### src/rtl/leglite_pkg.sv
// Shared constants and enumerations for the LEGLite multicycle control path.
package leglite_pkg;

    // Opcode map
    localparam int unsigned OP_ADD  = 0;
    localparam int unsigned OP_SUB  = 1;
    localparam int unsigned OP_SLT  = 2;
    localparam int unsigned OP_LW   = 3;
    localparam int unsigned OP_SW   = 4;
    localparam int unsigned OP_BEQ  = 5;
    localparam int unsigned OP_ADDI = 6;
    localparam int unsigned OP_ANDI = 7;

    // ALU select encodings
    localparam int unsigned ALU_ADD = 0;
    localparam int unsigned ALU_SUB = 1;
    localparam int unsigned ALU_SLT = 2;
    localparam int unsigned ALU_AND = 3;

    // Controller sequencing states
    typedef enum logic [2:0] {
        IDLE,
        FETCH,
        DECODE,
        EXEC,
        MEM,
        WB
    } ctl_state_t;

    // Instruction classes that steer the state sequence
    typedef enum logic [2:0] {
        CLS_R,
        CLS_LW,
        CLS_SW,
        CLS_BEQ,
        CLS_IMM,
        CLS_ILL
    } instr_class_t;

endpackage

### src/rtl/control_decode.sv
// Combinational opcode decode: instruction class plus per-class datapath fields.
module control_decode
    import leglite_pkg::*;
#(
    parameter int unsigned OPCODE_W  = 3,
    parameter int unsigned ALU_SEL_W = 3
) (
    input  logic [OPCODE_W-1:0]  op_i,
    output instr_class_t         cls_o,
    output logic [ALU_SEL_W-1:0] alu_select_o,
    output logic                 alusrc_o,
    output logic                 regdst_o,
    output logic                 memtoreg_o
);

    // Opcode to class/field lookup; anything unmapped is illegal
    always_comb begin
        cls_o        = CLS_ILL;
        alu_select_o = ALU_SEL_W'(ALU_ADD);
        alusrc_o     = 1'b0;
        regdst_o     = 1'b0;
        memtoreg_o   = 1'b0;
        case (op_i)
            OPCODE_W'(OP_ADD): begin
                cls_o    = CLS_R;
                regdst_o = 1'b1;
            end
            OPCODE_W'(OP_SUB): begin
                cls_o        = CLS_R;
                regdst_o     = 1'b1;
                alu_select_o = ALU_SEL_W'(ALU_SUB);
            end
            OPCODE_W'(OP_SLT): begin
                cls_o        = CLS_R;
                regdst_o     = 1'b1;
                alu_select_o = ALU_SEL_W'(ALU_SLT);
            end
            OPCODE_W'(OP_LW): begin
                cls_o      = CLS_LW;
                alusrc_o   = 1'b1;
                memtoreg_o = 1'b1;
            end
            OPCODE_W'(OP_SW): begin
                cls_o    = CLS_SW;
                alusrc_o = 1'b1;
            end
            OPCODE_W'(OP_BEQ): begin
                cls_o        = CLS_BEQ;
                alu_select_o = ALU_SEL_W'(ALU_SUB);
            end
            OPCODE_W'(OP_ADDI): begin
                cls_o    = CLS_IMM;
                alusrc_o = 1'b1;
            end
            OPCODE_W'(OP_ANDI): begin
                cls_o        = CLS_IMM;
                alusrc_o     = 1'b1;
                alu_select_o = ALU_SEL_W'(ALU_AND);
            end
            default: ;
        endcase
    end

endmodule

### src/rtl/multicycle_control.sv
// LEGLite multicycle controller: sequences each instruction through
// FETCH/DECODE/EXEC/MEM/WB, stalls on mem_ready and counts retired instructions.
module multicycle_control
    import leglite_pkg::*;
#(
    parameter int unsigned OPCODE_W  = 3,
    parameter int unsigned ALU_SEL_W = 3,
    parameter int unsigned CNT_W     = 16
) (
    input  logic                 clock,
    input  logic                 reset_n,
    input  logic                 run,
    input  logic [OPCODE_W-1:0]  opcode,
    input  logic                 mem_ready,
    output logic                 pc_write,
    output logic                 ir_write,
    output logic                 branch,
    output logic                 memread,
    output logic                 memwrite,
    output logic                 memtoreg,
    output logic                 regdst,
    output logic                 regwrite,
    output logic                 alusrc,
    output logic [ALU_SEL_W-1:0] alu_select,
    output logic                 busy,
    output logic                 instr_done,
    output logic                 illegal,
    output logic [CNT_W-1:0]     retired
);

    ctl_state_t            state_q, state_d;
    logic [OPCODE_W-1:0]   op_q, op_d;

    instr_class_t          dec_cls;
    logic [ALU_SEL_W-1:0]  dec_alu;
    logic                  dec_alusrc;
    logic                  dec_regdst;
    logic                  dec_memtoreg;

    // Registered Moore outputs and their next values
    logic                  memread_q,  memread_d;
    logic                  memwrite_q, memwrite_d;
    logic                  branch_q,   branch_d;
    logic                  memtoreg_q, memtoreg_d;
    logic                  regdst_q,   regdst_d;
    logic                  regwrite_q, regwrite_d;
    logic                  alusrc_q,   alusrc_d;
    logic [ALU_SEL_W-1:0]  alu_q,      alu_d;
    logic                  busy_q,     busy_d;
    logic                  done_q,     done_d;
    logic                  fetch_q,    fetch_d;
    logic                  sw_mem_q,   sw_mem_d;
    logic                  illegal_q,  illegal_d;
    logic [CNT_W-1:0]      retired_q,  retired_d;

    logic                  done_pulse;
    logic                  retire_inc;
    ctl_state_t            end_state;

    control_decode #(
        .OPCODE_W  (OPCODE_W),
        .ALU_SEL_W (ALU_SEL_W)
    ) u_decode (
        .op_i         (op_d),
        .cls_o        (dec_cls),
        .alu_select_o (dec_alu),
        .alusrc_o     (dec_alusrc),
        .regdst_o     (dec_regdst),
        .memtoreg_o   (dec_memtoreg)
    );

    assign end_state = run ? FETCH : IDLE;

    // Opcode capture: op is only loaded during DECODE
    always_comb begin
        op_d = op_q;
        if (state_q == DECODE) begin
            op_d = opcode;
        end
    end

    // Next-state sequencing
    always_comb begin
        state_d = state_q;
        case (state_q)
            IDLE:   if (run) state_d = FETCH;
            FETCH:  if (mem_ready) state_d = DECODE;
            DECODE: state_d = EXEC;
            EXEC: begin
                case (dec_cls)
                    CLS_R, CLS_IMM:  state_d = WB;
                    CLS_LW, CLS_SW:  state_d = MEM;
                    default:         state_d = end_state;
                endcase
            end
            MEM: begin
                if (mem_ready) begin
                    state_d = (dec_cls == CLS_LW) ? WB : end_state;
                end
            end
            WB:      state_d = end_state;
            default: state_d = IDLE;
        endcase
    end

    // Output decode for the upcoming state, registered below
    always_comb begin
        memread_d  = 1'b0;
        memwrite_d = 1'b0;
        branch_d   = 1'b0;
        memtoreg_d = 1'b0;
        regdst_d   = 1'b0;
        regwrite_d = 1'b0;
        alusrc_d   = 1'b0;
        alu_d      = '0;
        done_d     = 1'b0;
        fetch_d    = 1'b0;
        sw_mem_d   = 1'b0;
        busy_d     = (state_d != IDLE);
        illegal_d  = illegal_q;
        case (state_d)
            FETCH: begin
                memread_d = 1'b1;
                fetch_d   = 1'b1;
            end
            EXEC: begin
                if (dec_cls == CLS_ILL) begin
                    done_d    = 1'b1;
                    illegal_d = 1'b1;
                end else begin
                    alusrc_d = dec_alusrc;
                    alu_d    = dec_alu;
                    if (dec_cls == CLS_BEQ) begin
                        branch_d = 1'b1;
                        done_d   = 1'b1;
                    end
                end
            end
            MEM: begin
                if (dec_cls == CLS_LW) begin
                    memread_d = 1'b1;
                end else begin
                    memwrite_d = 1'b1;
                    sw_mem_d   = 1'b1;
                end
            end
            WB: begin
                regwrite_d = 1'b1;
                regdst_d   = dec_regdst;
                memtoreg_d = dec_memtoreg;
                done_d     = 1'b1;
            end
            default: ;
        endcase
    end

    // Completion pulse; an illegal opcode completes but is not retired
    assign done_pulse = done_q | (sw_mem_q & mem_ready);
    assign retire_inc = done_pulse & ~((state_q == EXEC) && (dec_cls == CLS_ILL));
    assign retired_d  = retire_inc ? retired_q + CNT_W'(1) : retired_q;

    // State and opcode registers
    always_ff @(posedge clock or negedge reset_n) begin
        if (!reset_n) begin
            state_q <= IDLE;
            op_q    <= '0;
        end else begin
            state_q <= state_d;
            op_q    <= op_d;
        end
    end

    // Output, sticky-flag and counter registers
    always_ff @(posedge clock or negedge reset_n) begin
        if (!reset_n) begin
            memread_q  <= 1'b0;
            memwrite_q <= 1'b0;
            branch_q   <= 1'b0;
            memtoreg_q <= 1'b0;
            regdst_q   <= 1'b0;
            regwrite_q <= 1'b0;
            alusrc_q   <= 1'b0;
            alu_q      <= '0;
            busy_q     <= 1'b0;
            done_q     <= 1'b0;
            fetch_q    <= 1'b0;
            sw_mem_q   <= 1'b0;
            illegal_q  <= 1'b0;
            retired_q  <= '0;
        end else begin
            memread_q  <= memread_d;
            memwrite_q <= memwrite_d;
            branch_q   <= branch_d;
            memtoreg_q <= memtoreg_d;
            regdst_q   <= regdst_d;
            regwrite_q <= regwrite_d;
            alusrc_q   <= alusrc_d;
            alu_q      <= alu_d;
            busy_q     <= busy_d;
            done_q     <= done_d;
            fetch_q    <= fetch_d;
            sw_mem_q   <= sw_mem_d;
            illegal_q  <= illegal_d;
            retired_q  <= retired_d;
        end
    end

    // IR load and PC update coincide with the completing fetch read
    assign ir_write   = fetch_q & mem_ready;
    assign pc_write   = fetch_q & mem_ready;
    assign memread    = memread_q;
    assign memwrite   = memwrite_q;
    assign branch     = branch_q;
    assign memtoreg   = memtoreg_q;
    assign regdst     = regdst_q;
    assign regwrite   = regwrite_q;
    assign alusrc     = alusrc_q;
    assign alu_select = alu_q;
    assign busy       = busy_q;
    assign instr_done = done_pulse;
    assign illegal    = illegal_q;
    assign retired    = retired_q;

endmodule

### config.mk
export PLATFORM = ihp-sg13g2
export DESIGN_NAME = multicycle_control
export DESIGN_NICKNAME = d
export VERILOG_FILES = /design/src/rtl/leglite_pkg.sv /design/src/rtl/control_decode.sv /design/src/rtl/multicycle_control.sv
export SDC_FILE = /design/constraint.sdc
export NUM_CORES = 1
export LEC_CHECK = 0
export ABC_AREA = 1
export BUFFER_PORTS_ARGS = -buffer_cell sg13g2_buf_4
export CAP_MARGIN = 20
export CORE_MARGIN = 20
export CORE_UTILIZATION = 41
export DETAILED_ROUTE_END_ITERATION = 12
export PLACE_DENSITY_LB_ADDON = 0.12
export SYNTH_ARGS = -nofsm -noshare
export SYNTH_HDL_FRONTEND = slang
export SYNTH_SLANG_ARGS = --single-unit
### constraint.sdc
create_clock -name clock -period 2 [get_ports clock]
set_clock_uncertainty 0.1 [all_clocks]
set_input_delay 0.1 -clock clock [delete_from_list [all_inputs] [get_ports clock]]
set_output_delay 0.1 -clock clock [all_outputs]
set_load 0.1 [all_outputs]
### ihp-sg13g2_excerpts/config.mk
# Excerpt of ihp-sg13g2/config.mk
# A value set with ?= is a default, which the design's own settings replace.
export DONT_USE_CELLS += \
sg13g2_lgcp_1 \
sg13g2_sighold \
sg13g2_slgcp_1 \
sg13g2_dfrbp_2
export MIN_ROUTING_LAYER    ?= Metal2
export MAX_ROUTING_LAYER    ?= Metal5
### ihp-sg13g2_excerpts/tech.lef
# Excerpt of ihp-sg13g2/lef/sg13g2_tech.lef
LAYER Metal2
  TYPE ROUTING ;
  DIRECTION VERTICAL ;
  PITCH 0.48 ;
  WIDTH 0.20 ;
END Metal2
LAYER Metal3
  TYPE ROUTING ;
  DIRECTION HORIZONTAL ;
  PITCH 0.42 ;
  WIDTH 0.20 ;
END Metal3
LAYER Metal4
  TYPE ROUTING ;
  DIRECTION VERTICAL ;
  PITCH 0.48 ;
  WIDTH 0.20 ;
END Metal4
LAYER Metal5
  TYPE ROUTING ;
  DIRECTION HORIZONTAL ;
  PITCH 0.42 ;
  WIDTH 0.20 ;
END Metal5
# Excerpt of ihp-sg13g2/lef/sg13g2_stdcell.lef
SITE CoreSite
  CLASS CORE ;
  SIZE 0.48 BY 3.78 ;
END CoreSite
### ihp-sg13g2_excerpts/setRC.tcl
# Excerpt of ihp-sg13g2/setRC.tcl
# Resistance in kohm and capacitance in pF, per um of wire. Final timing uses extracted values instead.
set_layer_rc -layer Metal2 -resistance 2.53519E-03 -capacitance 1.69121E-04
set_layer_rc -layer Metal3 -resistance 1.54329E-03 -capacitance 1.82832E-04
set_layer_rc -layer Metal4 -resistance 6.31424E-04 -capacitance 1.66454E-04
set_layer_rc -layer Metal5 -resistance 6.84051E-04 -capacitance 8.57431E-05
set_wire_rc -signal -resistance 2.07259E-03 -capacitance 1.73072E-04
set_wire_rc -clock -resistance 2.48603E-03 -capacitance 1.44812E-04
### ihp-sg13g2_excerpts/cells.lib
/* An excerpt, not the whole library; the values are those that the flow read. Cells: for some kinds
   of gate, the type with the most total area after synthesis. Some cells of the worst setup path
   after synthesis are included. Delay tables are given for some arcs of that path, cut to the rows
   and columns near its slews and loads. Of an arc's conditions, only those that set its delay on
   the path are kept. The other tables are samples, cut to their first index points. Other cells,
   attributes and tables are omitted. */
/* ihp-sg13g2/lib/sg13g2_stdcell_typ_1p20V_25C.lib */
library (sg13g2_stdcell_typ_1p20V_25C) {
  delay_model : table_lookup;
  capacitive_load_unit (1,pf);
  leakage_power_unit : "1pW";
  time_unit : "1ns";
  voltage_unit : "1V";
  input_threshold_pct_fall : 50;
  input_threshold_pct_rise : 50;
  nom_temperature : 25;
  nom_voltage : 1.2;
  output_threshold_pct_fall : 50;
  output_threshold_pct_rise : 50;
  slew_lower_threshold_pct_fall : 20;
  slew_lower_threshold_pct_rise : 20;
  slew_upper_threshold_pct_fall : 80;
  slew_upper_threshold_pct_rise : 80;
  operating_conditions (sg13g2_stdcell_typ_1p20V_25C) {
    process : 1;
    temperature : 25;
    voltage : 1.2;
  }
  power_lut_template (POWER_7x7ds1) {
    variable_1 : input_transition_time;
    variable_2 : total_output_net_capacitance;
  }
  lu_table_template (TIMING_DELAY_7x7ds1) {
    variable_1 : input_net_transition;
    variable_2 : total_output_net_capacitance;
  }
  power_lut_template (passive_POWER_7x1ds1) {
    variable_1 : input_transition_time;
  }
  cell (sg13g2_a21oi_1) {
    area : 9.072;
    cell_leakage_power : 114.477;
    pin (Y) {
      direction : "output";
      function : "!((A1*A2)+B1)";
    }
    pin (A1) {
      direction : "input";
      capacitance : 0.00301392;
    }
    pin (A2) {
      direction : "input";
      capacitance : 0.00304949;
    }
    pin (B1) {
      direction : "input";
      capacitance : 0.00287829;
    }
  }
  cell (sg13g2_dfrbpq_1) {
    area : 48.9888;
    cell_leakage_power : 510.516;
    pin (Q) {
      direction : "output";
      function : "IQ";
    }
    pin (CLK) {
      direction : "input";
      capacitance : 0.00276968;
      internal_power () {
        rise_power (passive_POWER_7x1ds1) {
          index_1 ("0.0186, 0.0966");
          values ( \
            "0.0110468, 0.0106605" \
          );
        }
      }
    }
    pin (D) {
      direction : "input";
      capacitance : 0.00141962;
    }
    pin (RESET_B) {
      direction : "input";
      capacitance : 0.00508666;
    }
    ff (IQ,IQN) {
      clear : "RESET_B'";
      clocked_on : "CLK";
      next_state : "D";
    }
  }
  cell (sg13g2_inv_1) {
    area : 5.4432;
    cell_leakage_power : 63.0032;
    pin (Y) {
      direction : "output";
      function : "!(A)";
      timing () {
        related_pin : "A";
        timing_sense : negative_unate;
        timing_type : combinational;
        cell_fall (TIMING_DELAY_7x7ds1) {
          index_1 ("0.174, 0.3294, 0.6408");
          index_2 ("0.001, 0.0234");
          values ( \
            "0.0504068, 0.151895", \
            "0.0639681, 0.20284", \
            "0.0825663, 0.278092" \
          );
        }
      }
    }
    pin (A) {
      direction : "input";
      capacitance : 0.00286745;
    }
  }
  cell (sg13g2_nand2_1) {
    area : 7.2576;
    cell_leakage_power : 81.2456;
    pin (Y) {
      direction : "output";
      function : "!(A*B)";
      internal_power () {
        related_pin : "B";
        rise_power (POWER_7x7ds1) {
          index_1 ("0.0186, 0.0966");
          index_2 ("0.001, 0.0234, 0.039");
          values ( \
            "0.00191815, 0.00206323, 0.00203896", \
            "0.00176814, 0.00192937, 0.00193448" \
          );
        }
      }
    }
    pin (A) {
      direction : "input";
      capacitance : 0.00288593;
    }
    pin (B) {
      direction : "input";
      capacitance : 0.00297812;
    }
  }
  cell (sg13g2_nand3_1) {
    area : 9.072;
    pin (Y) {
      direction : "output";
      function : "!(A*B*C)";
      timing () {
        related_pin : "A";
        timing_sense : negative_unate;
        timing_type : combinational;
        cell_fall (TIMING_DELAY_7x7ds1) {
          index_1 ("0.6408, 1.263");
          index_2 ("0.001, 0.0234");
          values ( \
            "0.140848, 0.401689", \
            "0.187646, 0.531913" \
          );
        }
      }
    }
    pin (A) {
      direction : "input";
      capacitance : 0.00287977;
    }
    pin (B) {
      direction : "input";
      capacitance : 0.00300949;
    }
    pin (C) {
      direction : "input";
      capacitance : 0.00297917;
    }
  }
  cell (sg13g2_nor2b_2) {
    area : 12.7008;
    pin (Y) {
      direction : "output";
      function : "!(A+!B_N)";
      timing () {
        related_pin : "A";
        timing_sense : negative_unate;
        timing_type : combinational;
        cell_rise (TIMING_DELAY_7x7ds1) {
          index_1 ("0.0186, 0.0966, 0.174");
          index_2 ("0.001, 0.0468");
          values ( \
            "0.0307219, 0.166918", \
            "0.0513053, 0.202243", \
            "0.0617032, 0.235822" \
          );
        }
      }
    }
    pin (A) {
      direction : "input";
      capacitance : 0.00567165;
    }
    pin (B_N) {
      direction : "input";
      capacitance : 0.00268047;
    }
  }
  cell (sg13g2_xor2_1) {
    area : 14.5152;
    cell_leakage_power : 184.817;
    pin (X) {
      direction : "output";
      function : "(A^B)";
      timing () {
        related_pin : "B";
        timing_sense : positive_unate;
        timing_type : combinational;
        when : "!A";
        cell_rise (TIMING_DELAY_7x7ds1) {
          index_1 ("0.0186, 0.0966");
          index_2 ("0.001, 0.0234, 0.039");
          values ( \
            "0.0748588, 0.203347, 0.292217", \
            "0.106176, 0.236836, 0.326459" \
          );
        }
      }
    }
    pin (A) {
      direction : "input";
      capacitance : 0.00574527;
    }
    pin (B) {
      direction : "input";
      capacitance : 0.00513561;
    }
  }
}
* Word-level counts from Yosys, hierarchy flattened
Cells that the tools add are included.
Word-level totals: bits in writable memories 0, register bits after elaboration 36, word-level logic and storage cells 84, latch bits 0, bits of input ports 7, memories 0, bits in read-only memories 0
Cells by class: multiply operators 0, equal/unequal tests 21, magnitude comparators 0, divide/modulo/power cells 0, shift-type cells 0, multiplexer cells 30, reductions and logical operators 12, add/sub/neg operators 1, bitwise gates (word level) 5
Operator list (number):
- $eq 3x3->1 const B | 10
- $eq 3x2->1 const B | 7
- $mux 3 | 7
- $pmux 3 s6 | 1
- $mux 1 | 17
- $add 16x1->16 const B | 1
- $pmux 3 s5 | 1
- $eq 3x1->1 const B | 4
- $logic_not 3->1 | 3
- $reduce_or 2->1 | 4
- $pmux 2 s3 | 1
- $pmux 3 s2 | 1
- $pmux 1 s2 | 2
- $reduce_or 4->1 | 1
- $and 1x1->1 | 3
- $reduce_bool 3->1 | 1
- $reduce_or 3->1 | 1
- $reduce_and 2->1 | 1
- $logic_and 1x1->1 | 1
- $not 1->1 | 1
- $or 1x1->1 | 1

* Depth between registers and ports, before layout
depth in word-level cells 11, gate-level depth with buffers 12, depth with buffers taken out 12

* Hierarchy
From an unflattened synthesis, not the netlist that was laid out.
Unflattened totals: cell total of the unflattened synthesis 175, area total of the unflattened synthesis 2984.7 µm²
By module, submodules not included:
- multicycle_control | area an instance 2835.9 µm², times used 1, cells each 156
- control_decode | area an instance 148.8 µm², times used 1, cells each 19

* Worst setup path before layout
Ideal clock, no wire load.
path kind register -> register, start point register sw_mem_q, end point register retired_q[9] (netlist: retired[9]), arrival time 2311 ps, required time 1763 ps, cell stages (with the launch flop) 10, path slack -548 ps, period minus slack after synthesis 2548 ps, library setup time 137 ps, path through dfrbpq_1 -> inv_1 -> o21ai_1 -> nand3_1 -> nor2_2 -> nand2_2 -> nor2b_2 -> nand2_2 -> nor2_2 -> xor2_1
Between the ends: word-level cells in the longest chain between the ends 3
RTL lines:
- start, declared | RTL line multicycle_control.sv:52 | logic sw_mem_q, sw_mem_d;
- start signal, assigned | RTL line multicycle_control.sv:202 | sw_mem_q <= sw_mem_d;
- $and 1x1->1 | RTL line multicycle_control.sv:158 | assign done_pulse = done_q | (sw_mem_q & mem_ready);
- $or 1x1->1 | RTL line multicycle_control.sv:158
- named net instr_done | RTL line multicycle_control.sv:26 | output logic instr_done,
- $and 1x1->1 | RTL line multicycle_control.sv:159 | assign retire_inc = done_pulse & ~((state_q == EXEC) && (dec_cls == CLS_ILL));
- end signal, assigned | RTL line multicycle_control.sv:204 | retired_q <= retired_d;
- end, declared | RTL line multicycle_control.sv:54 | logic [CNT_W-1:0] retired_q, retired_d;
The timed path passes the listed nets, and every way through them passes these cells. A chain may end at the register's enable or synchronous reset.

* Final worst setup path
start point register state_q[1], end point register regdst_q (netlist: regdst)
Between the ends: word-level cells in the longest chain between the ends 11, elaborated cells on any way between the ends 33, those cells by class eq/ne (16); mux (10); reduce/logical (7)
RTL lines:
- start, declared | RTL line multicycle_control.sv:31 | ctl_state_t state_q, state_d;
- start signal, assigned | RTL line multicycle_control.sv:168 | state_q <= state_d;
- $eq 3x2->1 | RTL line multicycle_control.sv:77, multicycle_control.sv:85
- $mux 3 | RTL line multicycle_control.sv:77 | if (state_q == DECODE) begin
- $eq 3x1->1 (tied with other cells) | RTL line control_decode.sv:23 | case (op_i)
- $reduce_or 3->1 (no source line) / $reduce_or 2->1 (equally long branches)
- $pmux 3 s5 | RTL line control_decode.sv:23
- $eq 3x1->1 (tied with other cells) | RTL line multicycle_control.sv:90, multicycle_control.sv:98
- $reduce_or 2->1 / $mux 3 (equally long branches) | RTL line multicycle_control.sv:90, multicycle_control.sv:98
- $pmux 3 s2 / $mux 3 (equally long branches) | RTL line multicycle_control.sv:90, multicycle_control.sv:97
- $pmux 3 s6 | RTL line multicycle_control.sv:85 | case (state_q)
- $eq 3x3->1 | RTL line multicycle_control.sv:121 | case (state_d)
- $mux 1 (*) | RTL line multicycle_control.sv:121
- named net regdst_d | RTL line multicycle_control.sv:45 | logic regdst_q, regdst_d;
- end signal, assigned | RTL line multicycle_control.sv:195 | regdst_q <= regdst_d;
- end, declared | RTL line multicycle_control.sv:45
Mark *: on every way through the listed nets, which the timed path passes. The rest lies on a longest branch.

* The excerpt's cells in the synthesized netlist
Cells by type:
- dfrbpq_1 | number 34, area 1665.6 µm²
- nand2_1 | number 22, area 159.7 µm²
- xor2_1 | number 7, area 101.6 µm²
- nand3_1 | number 11, area 99.8 µm²
- inv_1 | number 18, area 98.0 µm²
- a21oi_1 | number 7, area 63.5 µm²
- nor2b_2 | number 2, area 25.4 µm²
- types not in the excerpt (16) | number 48, area 475.3 µm²
- total | number 149, area 2688.9 µm²

* Worst setup path after synthesis, arc by arc
Ideal clock, no wire load.
Start of the path: path kind register -> register, launch clock arrival 0.0000 ns
Arc by arc:
- dfrbpq_1 | pins CLK to Q, edges rise to rise, input transition 0.0000 ns, fanout 2, output load 0.1029 pF, arc delay 0.4332 ns, output arrival 0.4332 ns
- inv_1 | pins A to Y, edges rise to fall, input transition 0.4219 ns, fanout 1, output load 0.0032 pF, arc delay 0.0845 ns, output arrival 0.5176 ns
- o21ai_1 | pins A2 to Y, edges fall to rise, input transition 0.0710 ns, fanout 5, output load 0.1143 pF, arc delay 0.8649 ns, output arrival 1.3825 ns
- nand3_1 | pins A to Y, edges rise to fall, input transition 1.1265 ns, fanout 4, output load 0.0156 pF, arc delay 0.3900 ns, output arrival 1.7725 ns
- nor2_2 | pins B to Y, edges fall to rise, input transition 0.3235 ns, fanout 3, output load 0.0139 pF, arc delay 0.1495 ns, output arrival 1.9220 ns
- nand2_2 | pins A to Y, edges rise to fall, input transition 0.1266 ns, fanout 2, output load 0.0106 pF, arc delay 0.0806 ns, output arrival 2.0026 ns
- nor2b_2 | pins A to Y, edges fall to rise, input transition 0.0957 ns, fanout 2, output load 0.0109 pF, arc delay 0.0836 ns, output arrival 2.0862 ns
- nand2_2 | pins A to Y, edges rise to fall, input transition 0.0752 ns, fanout 2, output load 0.0105 pF, arc delay 0.0670 ns, output arrival 2.1532 ns
- nor2_2 | pins B to Y, edges fall to rise, input transition 0.0954 ns, fanout 1, output load 0.0052 pF, arc delay 0.0666 ns, output arrival 2.2198 ns
- xor2_1 | pins B to X, edges rise to rise, input transition 0.0536 ns, fanout 1, output load 0.0014 pF, arc delay 0.0913 ns, output arrival 2.3111 ns
At the end point: arrival time 2.3111 ns, required time 1.7633 ns, path slack -0.5478 ns

==> load_flow_metrics.sql <==
INSERT INTO impl_metrics (metric_group, metric, value, unit) VALUES
('status', 'outcome', 'completed', ''),
('sta', 'fin_setup_tns', '0', 'ns'),
('sta', 'finalSetupViolCount', '0', ''),
('global_routing', 'grt_max_degree', '9', ''),
('die', 'placeableCoreArea', '0.006096', 'mm^2'),
('global_routing', 'grt_pass1_vias', '1182', ''),
('placed_design', 'globalplace.congestion', '0.5235', ''),
('route', 'num_vias', '1092', ''),
('sta', 'maxSlewHeadroom', '0.8951', ''),
('sta', 'final_critical_path_setup_slack', '0.4593', 'ns'),
('final_layout', 'area_growth', '26.18', '%'),
('setup_path', 'cp-end-kind', 'register', ''),
('final_layout', 'final_layout_size_suffix_gt1_frac', '0.2906', ''),
('synth', 'syn_area', '0.002689', 'mm^2'),
('synth', 'synth-seq-cells', '34', ''),
('setup_path', 'startpoint_kind_of_the_worst_setup_timing_path', 'register', ''),
('setup_path', 'cp_num_buf_inv', '1', ''),
('global_routing', 'grt_overflow', '0', ''),
('worst_hold_path', 'holdCritPathClass', 'in -> reg', ''),
('die', 'boundaryPins', '38', ''),
('synth', 'synth_sequential_area_ratio', '0.6194', ''),
('sta', 'finalMaxSlewViolations', '0', ''),
('power_and_ir_drop', 'power_per_cell_area', '736.4', 'mW/mm^2'),
('sta', 'fanout_violations', '0', ''),
('clocking', 'tritoncts', 'built', ''),
('sta', 'finalHoldViolCount', '0', ''),
('setup_path', 'setup.reg_to_reg.worst_slack', '0.46', 'ns'),
('die', 'floorplan.rows', '20', ''),
('power_and_ir_drop', 'power_leakage', '188.8', 'nW'),
('clocking', 'h-tree-depth', '3', ''),
('die', 'die_width', '121.0', 'um'),
('die', 'start_util', '0.4411', ''),
('global_routing', 'grt_antenna_before_repair', '0', ''),
('clocking', 'insertion_delay', '0.22', 'ns'),
('synth', 'avgSynthCellArea', '18.05', 'um^2'),
('route', 'drt-pass1-iter-count', '4', ''),
('global_routing', 'grt.total_usage', '0.04797', ''),
('placed_design', 'detailedPlace.worstSlack', '0.4775', 'ns'),
('route', 'routed_vias_inst', '5.379', ''),
('synth', 'ys.warnings.count', '1', ''),
('setup_path', 'critical_path.slowest_cell', 'dfrbpq_1', ''),
('final_layout', 'fin_nets', '205', ''),
('setup_path', 'critical-path-top-cell-by-count', 'nand2_1', ''),
('sta', 'max_clock_freq', '0.6491', 'GHz'),
('die', 'die_h', '121.0', 'um'),
('setup_path', 'crit_path_max_incr_delay', '0.24', 'ns'),
('placed_design', 'buffer_ports.inserted', '35', ''),
('placed_design', 'detailedPlacementHpwl', '3620', 'um'),
('clocking', 'tritoncts_num_sinks', '34', ''),
('final_layout', 'antenna_cells_inserted', '0', ''),
('synth', 'yosysUniqueCellTypes', '23', ''),
('synth', 'syn_inst', '149', ''),
('final_layout', 'final_cell_area', '0.003393', 'mm^2'),
('power_and_ir_drop', 'finalPower', '2.499', 'mW'),
('clocking', 'worst_setup_hold_path_clk_slew', '0.05', 'ns'),
('sta', 'layout_worst_path_cycle_share', '0.7703', ''),
('route', 'postRouteAntennaNets', '0', ''),
('route', 'detail_route.iter0.violations', '33', ''),
('setup_path', 'crit_arrival', '1.53', 'ns'),
('setup_path', 'critical_path.top_delay_family', 'simple AND/OR/NAND/NOR gates', ''),
('clocking', 'cts_made_buffers', '9', ''),
('global_routing', 'grt_pass1_wl', '7387', 'um'),
('clocking', 'ctsLongestPathBuffers', '2', ''),
('power_and_ir_drop', 'ir_worst_vdd', '4716', 'uV'),
('route', 'drc_errors', '0', ''),
('route', 'wire_length_reported_by_the_detailed_router', '4545', 'um'),
('setup_path', 'path_cells', 'inv_2 -> nor3_1 -> nand2b_1 -> nand2_1 -> nand3_1 -> nand2_1 -> nand2_1 -> nand2_1 -> nor2_1 -> nor2_1 -> nand2_1 -> nor2b_1', ''),
('setup_path', 'cp_data_required_time', '1.99', 'ns'),
('sta', 'pin_slew_with_the_least_headroom_to_its_limit', '0.2630', 'ns'),
('setup_path', 'worstPathMaxFanout', '5', ''),
('clocking', 'cts_hold_buf', '0', ''),
('run', 'drv_cap', '0', ''),
('sta', 'setup_repair_after_global_routing_missed_its_margin', 'false', ''),
('setup_path', 'setup.worst_path.class', 'reg -> reg', ''),
('clocking', 'setup_fix_buffers_added_after_clock_tree_synthesis', '0', ''),
('final_layout', 'n_fill_cell', '340', ''),
('route', 'wl_per_cell', '22.39', 'um'),
('clocking', 'postCtsResizedCells', '0', ''),
('die', 'design.die.area', '0.01464', 'mm^2'),
('placed_design', 'detailed_place.area', '0.003222', 'mm^2'),
('sta', 'timing.hold.ws', '0.02388', 'ns'),
('sta', 'finalCriticalPeriod', '1.541', 'ns'),
('clocking', 'clk_root_buffer_cell', 'buf_4', ''),
('die', 'floorplan.tapcells', '0', '');
==> final timing paths <==
kind,to,cells past startpoint,from
worst max-delay path,regdst,12,state_q[1]
worst min-delay path,op_q[1],3,opcode[1]
worst max register to register,regdst,12,state_q[1]
worst min register to register,retired[15],1,retired[15]
max in group asynchronous,alusrc,3,reset_n
min in group asynchronous,regwrite,2,reset_n
==> state kept, by name, indices dropped and copies added (netlist names), 2 cells and up <==
signal      cells
op_q            3
alu_select      2
retired        16
state_q         3
==> tightest hold or removal path: stages <==
cell     delay, ns
buf_4         0.06
nand3_1       0.05
nand2_2       0.09
==> cell usage after synthesis, drive strengths merged <==
cell type,count,area share
o21ai,3,0.010
xnor2,6,0.032
tielo,1,0.0027
buf,3,0.0081
nand2b,3,0.010
nor2,10,0.031
dfrbpq,34,0.62
nor3,7,0.026
nand4,1,0.0040
a21oi,7,0.024
inv,20,0.043
nand2,27,0.080
xor2,7,0.038
nor2b,7,0.026
nor4,1,0.0040
nand3,11,0.037
a22oi,1,0.0040
==> logic make-up (layout without fill, tap and decap cells) <==
group / Yosys count / count (layout) / synth area share
AO/OA/AOI/OAI: 11 / 11 / 0.03777
buffers and inverters: 23 / 76 / 0.05128
other: 1 / 2 / 0.002699
XOR/XNOR: 13 / 13 / 0.07018
flip-flops: 34 / 34 / 0.6194
AND/OR/NAND/NOR: 67 / 67 / 0.2186
==> per-layer routing <==
layer,wire [um],up-vias,track usage,part of all wire
Metal4,36,0,0,0.0079
Metal1,-,598,-,-
Metal3,2103,10,0.07731,0.46
Metal5,0,-,0,0
Metal2,2405,484,0.1197,0.53
==> power by group <==
part / internal [mW] / total, mW / switching [mW]
clock network: 0.179 / 0.342 / 0.163
registers: 1.16 / 1.24 / 0.0739
logic: 0.247 / 0.919 / 0.672
==> placed cells by master (no fill, tap or decap), types with 2 or more instances in the layout <==
cell type / count
buf_4: 44
dfrbpq_1: 33
inv_1: 23
nand2_1: 22
nand3_1: 11
a21oi_1: 7
nor2_1: 7
xor2_1: 7
nor3_1: 6
xnor2_1: 6
buf_1: 6
nand2_2: 5
nor2b_1: 5
nand2b_1: 3
nor2_2: 3
o21ai_1: 3
inv_2: 2
nor2b_2: 2
tielo: 2
==> cell type report <==
cell class / count / area, um^2 / area share
clock buffer: 10 / 137.9 / 0.04064
sequential: 34 / 1667 / 0.4914
timing repair buffer: 40 / 544.3 / 0.1604
inverter: 20 / 117.9 / 0.03476
multi-input combinational: 91 / 878.2 / 0.2588
clock inverter: 6 / 32.66 / 0.009626
tie: 2 / 14.52 / 0.004278
==> through the flow <==
| step | instances | utilization |
|---|---|---|
| after CTS | 203 | 0.5565 |
| after global placement | 187 | 0.5286 |
| after floorplan | 150 | - |
| final | 203 | 0.5565 |
| after global routing | 203 | 0.5565 |
| after detailed placement | 187 | 0.5286 |
Note: power is estimated with default switching activity, not from simulation.
